$ cat config.mk
export PLATFORM = ihp-sg13g2
export DESIGN_NAME = stream_fold_sink
export DESIGN_NICKNAME = d
export VERILOG_FILES = /design/src/rtl/stream_fold_sink.sv
export SDC_FILE = /design/constraint.sdc
export NUM_CORES = 1
export LEC_CHECK = 0
export BUFFER_PORTS_ARGS = -buffer_cell sg13g2_buf_2
export CAP_MARGIN = 25
export CORE_MARGIN = 35
export CORE_UTILIZATION = 30
export DETAILED_ROUTE_END_ITERATION = 8
export PLACE_DENSITY = 0.51
export SLEW_MARGIN = 20
export SYNTH_ARGS = -nofsm -noshare
export SYNTH_HDL_FRONTEND = slang
export SYNTH_SLANG_ARGS = --single-unit
$ cat constraint.sdc
create_clock -name clock -period 2.6 [get_ports clock]
set_input_delay 0.13 -clock clock [delete_from_list [all_inputs] [get_ports clock]]
set_output_delay 0.13 -clock clock [all_outputs]
set_load 0.02 [all_outputs]
$ cat src/rtl/stream_fold_sink.sv
// stream_fold_sink: folds a handshaked element stream into a signed sum and a
// saturating element count, then presents the result on a valid/ready channel.
// Optional feature macro: STREAM_FOLD_OVERFLOW_EN (sticky signed-overflow flag).
module stream_fold_sink #(
  parameter int unsigned DATA_WIDTH  = 64,
  parameter int unsigned COUNT_WIDTH = 32
) (
  input  logic                   clock,
  input  logic                   reset,
  input  logic                   in_valid,
  output logic                   in_ready,
  input  logic [DATA_WIDTH-1:0]  in_data_field0,
  input  logic                   in_data_field1,
  output logic                   res_valid,
  input  logic                   res_ready,
  output logic [DATA_WIDTH-1:0]  res_sum,
  output logic [COUNT_WIDTH-1:0] res_count,
  output logic                   res_overflow,
  output logic                   done
);

  localparam int unsigned MSB = DATA_WIDTH - 1;

  typedef enum logic [1:0] {
    INIT  = 2'd0,
    ACCUM = 2'd1,
    EMIT  = 2'd2
  } state_t;

  state_t                 state, state_next;
  logic [DATA_WIDTH-1:0]  sum_next;
  logic [DATA_WIDTH-1:0]  add_sum;
  logic [COUNT_WIDTH-1:0] count_next;
  logic                   done_next;
  logic                   take_elem;
  logic                   take_result;

  // Wrapped sum of the accumulator and the incoming element.
  assign add_sum     = res_sum + in_data_field0;
  assign take_elem   = (state == ACCUM) && in_valid && in_ready && !in_data_field1;
  assign take_result = (state == EMIT) && res_valid && res_ready;

  // Next-state and accumulator update logic.
  always_comb begin
    state_next = state;
    sum_next   = res_sum;
    count_next = res_count;
    done_next  = 1'b0;
    case (state)
      INIT: state_next = ACCUM;
      ACCUM: begin
        if (in_valid && in_ready) begin
          if (in_data_field1) begin
            state_next = EMIT;
          end else begin
            sum_next   = add_sum;
            count_next = (&res_count) ? res_count : res_count + COUNT_WIDTH'(1);
          end
        end
      end
      EMIT: begin
        if (take_result) begin
          state_next = ACCUM;
          sum_next   = '0;
          count_next = '0;
          done_next  = 1'b1;
        end
      end
      default: state_next = INIT;
    endcase
  end

  // State, accumulators and registered handshake outputs.
  always_ff @(posedge clock or posedge reset) begin
    if (reset) begin
      state     <= INIT;
      res_sum   <= '0;
      res_count <= '0;
      done      <= 1'b0;
      in_ready  <= 1'b0;
      res_valid <= 1'b0;
    end else begin
      state     <= state_next;
      res_sum   <= sum_next;
      res_count <= count_next;
      done      <= done_next;
      in_ready  <= (state_next == ACCUM);
      res_valid <= (state_next == EMIT);
    end
  end

`ifdef STREAM_FOLD_OVERFLOW_EN
  logic ovf_next;

  // Sticky overflow: same-sign addends whose wrapped sum flips sign.
  always_comb begin
    ovf_next = res_overflow;
    if (take_elem) begin
      if ((res_sum[MSB] == in_data_field0[MSB]) && (add_sum[MSB] != res_sum[MSB])) begin
        ovf_next = 1'b1;
      end
    end else if (take_result) begin
      ovf_next = 1'b0;
    end
  end

  // Overflow flag register.
  always_ff @(posedge clock or posedge reset) begin
    if (reset) begin
      res_overflow <= 1'b0;
    end else begin
      res_overflow <= ovf_next;
    end
  end
`else
  assign res_overflow = 1'b0;
`endif

endmodule
==> impl_metrics.toml <==
[critical_path]
crit_path_top_delay_cell = "dlygate4sd3_1"
crit_fanout = 3
cp_num_buf_inv = 4
end_kind = "flip-flop"
crit_chain = "dlygate4sd3_1, buf_2, nand2_2, o21ai_1, buf_2, nand2_1, a221oi_1, buf_2, nor3_2, nor3_2, o21ai_1, a21o_1, a21o_1, a221oi_1, nor4_1, o21ai_1, a21oi_1, nand2b_1, a221oi_1, mux2_1"
critPathTopFamily = "compound AO/OA/AOI/OAI gates"
critical_path_class = "input port to flip-flop"
slowest_delay_ns = 0.35
cp.arrival_ns = 2.75
start_kind = "input port"
critPathRequiredTime_ns = 2.78

[yosys]
synth-seq-area-share = 0.315
synth_cell_type_count = 33
syn_area_mm2 = 0.0154
yosysWarnings = 1
synth_area_leader_cell = "dfrbpq_1"
syn_inst = 1229
synthSimpleGateAreaFrac = 0.278
synthMuxAreaShare = 0.00354
synth.avg_cell_area_um2 = 12.5
yosys.area.top_type_share = 0.315
synth_compound_area_frac = 0.240
synth-xor-area-share = 0.0820
synth.area.top_cells = "dfrbpq_1 32%, o21ai_1 12%, nand2_1 5.8%, xnor2_1 5.3%, nor2_1 5.2%"
ys_ff_latch = 99
synth_comb_area_leader = "simple AND/OR/NAND/NOR gates"
synth_fp_nets = 1298
ys.flop_type = "dfrbpq_1"

[routing]
wl_metal3_mm = 20.7
drt_iter0_markers = 380
vias = 9116
ant_nets = 0
route.detailed.drc = 0
drtPass1Iterations = 4
wl_per_cell_um = 29.3
totalWireLength_mm = 44.0
wl_metal4_um = 626
wl_metal2_mm = 22.7
viasPerCell = 6.07

[floorplanning]
chipWidth_um = 297
dieHeight_um = 297
taps = 0
initial_core_util = 0.305
pin_count = 169
core-area_mm2 = 0.0504
dieArea_mm2 = 0.0879
rows = 59

[global_routing]
grt.overflow.total = 0
grt_pass1_vias = 9045
grt_usage = 0.0634
grt_max_degree = 17
grt_antenna_before_repair = 0
grt_pass1_wl_mm = 64.7

[clock_tree]
clockRootBuffer = "buf_8"
clockBufferDepth = 2
cts_buffers = 17
clock_sinks = 99
clk_latency_ns = 0.31
cts_tree = "done"
clk_pin_slew_ns = 0.03
htree_levels = 4

[pwr]
p_switching_mw = 3.01
internal_power_mw = 5.10
seq_power_share = 0.385
combPwrFrac = 0.431
leakagePower_nw = 2050
peakVddDrop_v = 0.00909
fin_total_pwr_mw = 8.10
powerDensity_mw_per_mm2 = 437
netSwitchingFraction = 0.371
pwr-share-clk = 0.184

[placement]
pre_cts_ws_ns = -0.151
port_buffers = 167
gp_congestion = 0.540
dpl.hpwl_mm = 35.5

[cells_and_area]
fillers = 3429
area_growth_pct = 20.3
final_cell_mix = "205 x o21ai_1, 184 x buf_2, 167 x buf_1"
nNetsFinal = 1561
final_core_util = 0.367
antenna-diode-count = 0
layout_commonest_cell = "o21ai_1"
drive_gt1_frac = 0.168

[status]
status = "complete, but fails checks"
violations = "fanout limit"

[timing]
maxSlewHeadroom = 0.868
setup_violations = 0
tightest_slew_ns = 0.330
hold_viol = 0
clock.fmax_mhz = 389
setup_slack_ns = 0.0318
fin_tns_setup_ns = 0
fin_worst_skew_ns = 0.00917
finalCritPeriodShare = 0.988
holdWs_ns = 0.0474
period_minus_slack_ns = 2.57
drv_fanout = 1
rsz0062_at_grt = "yes"
final_max_slew_viol_count = 0

[run]
maxCapViolCount = 0

[min_path]
hold_path.class = "input port to flip-flop"
==> layer usage <==
metal | global-route usage | share of wire
Metal2 | 0.147 | 0.52
Metal3 | 0.110 | 0.47
Metal4 | 0 | 0.014
Metal5 | 0 | 0
==> power groups by stage <==
stage	logic [mW]	registers (mW)	clock network, mW
2_1_floorplan	2.07	3.25	0
3_3_place_gp	3.33	3.12	0
3_5_place_dp	3.35	3.13	0
4_1_cts	3.39	3.11	1.53
5_1_grt	3.89	3.19	1.59
6_report	3.49	3.12	1.49
==> registers in the layout, summed over array words and instances, names as in the netlist <==
signal	cells
done	1
res_sum	64
res_valid	1
res_count	32
state	1
==> kinds of logic (layout without fill, tap and decap cells) <==
group,Yosys count,after routing
xor+xnor,87,87
buf+inv,179,453
flops,99,99
simple gates,488,488
other cells,1,1
mux,3,3
compound gates,372,372
==> final timing paths <==
check,start,endpoint,slack [ns],cells after the start
max in group asynchronous,reset,res_sum[28],1.80,4
hold reg to reg,res_count[24],res_count[24],0.31,1
hold / removal,res_ready,state[0],0.05,3
setup reg to reg,res_sum[31],res_sum[63],0.03,16
min in group asynchronous,reset,res_sum[0],0.19,2
setup / recovery,in_data_field0[0],res_sum[63],0.03,20
==> layout make-up <==
cell class,instances,area [µm²],area share
Multi-Input combinational cell,950,9500,0.513
Clock inverter,13,70.8,0.00382
Clock buffer,17,749,0.0404
Sequential cell,99,4860,0.263
Timing Repair Buffer,356,2970,0.160
Inverter,67,365,0.0197
Tie cell,1,7.26,0.000392
==> stage by stage <==
| step | cells | cell area [µm²] |
|---|---|---|
| 6_report | 1503 | 18500 |
| 5_1_grt | 1503 | 18500 |
| 4_1_cts | 1475 | 18100 |
| 3_5_place_dp | 1431 | 17100 |
| 3_3_place_gp | 1431 | 17100 |
| 2_1_floorplan | 1229 | 15400 |
==> Yosys cell counts, types with 14 or more instances <==
master,number
o21ai_1,205
or2_1,26
buf_1,101
a21o_1,47
a221oi_1,19
nor2_1,110
inv_1,67
nand3_1,34
nor4_1,17
xnor2_1,56
dfrbpq_1,99
and2_1,57
nand3b_1,14
xor2_1,31
a22oi_1,23
nand2_1,122
a21oi_1,78
nor3_1,38
==> repair_timing <==
item | in CTS | in global routing
pin swaps | 7 | 40
resized for setup | 11 | 44
gates cloned | 0 | 0
hold buffers | 3 | 0
setup buffers | 12 | 31
endpoints found under the hold margin | 2 | 0
endpoints found under the setup margin | 18 | 49
==> tightest hold or removal path, cell delays in order <==
cell     delay, ns
buf_2         0.08
inv_1         0.04
a22oi_1       0.06
Power figures use the tool's default switching activity.
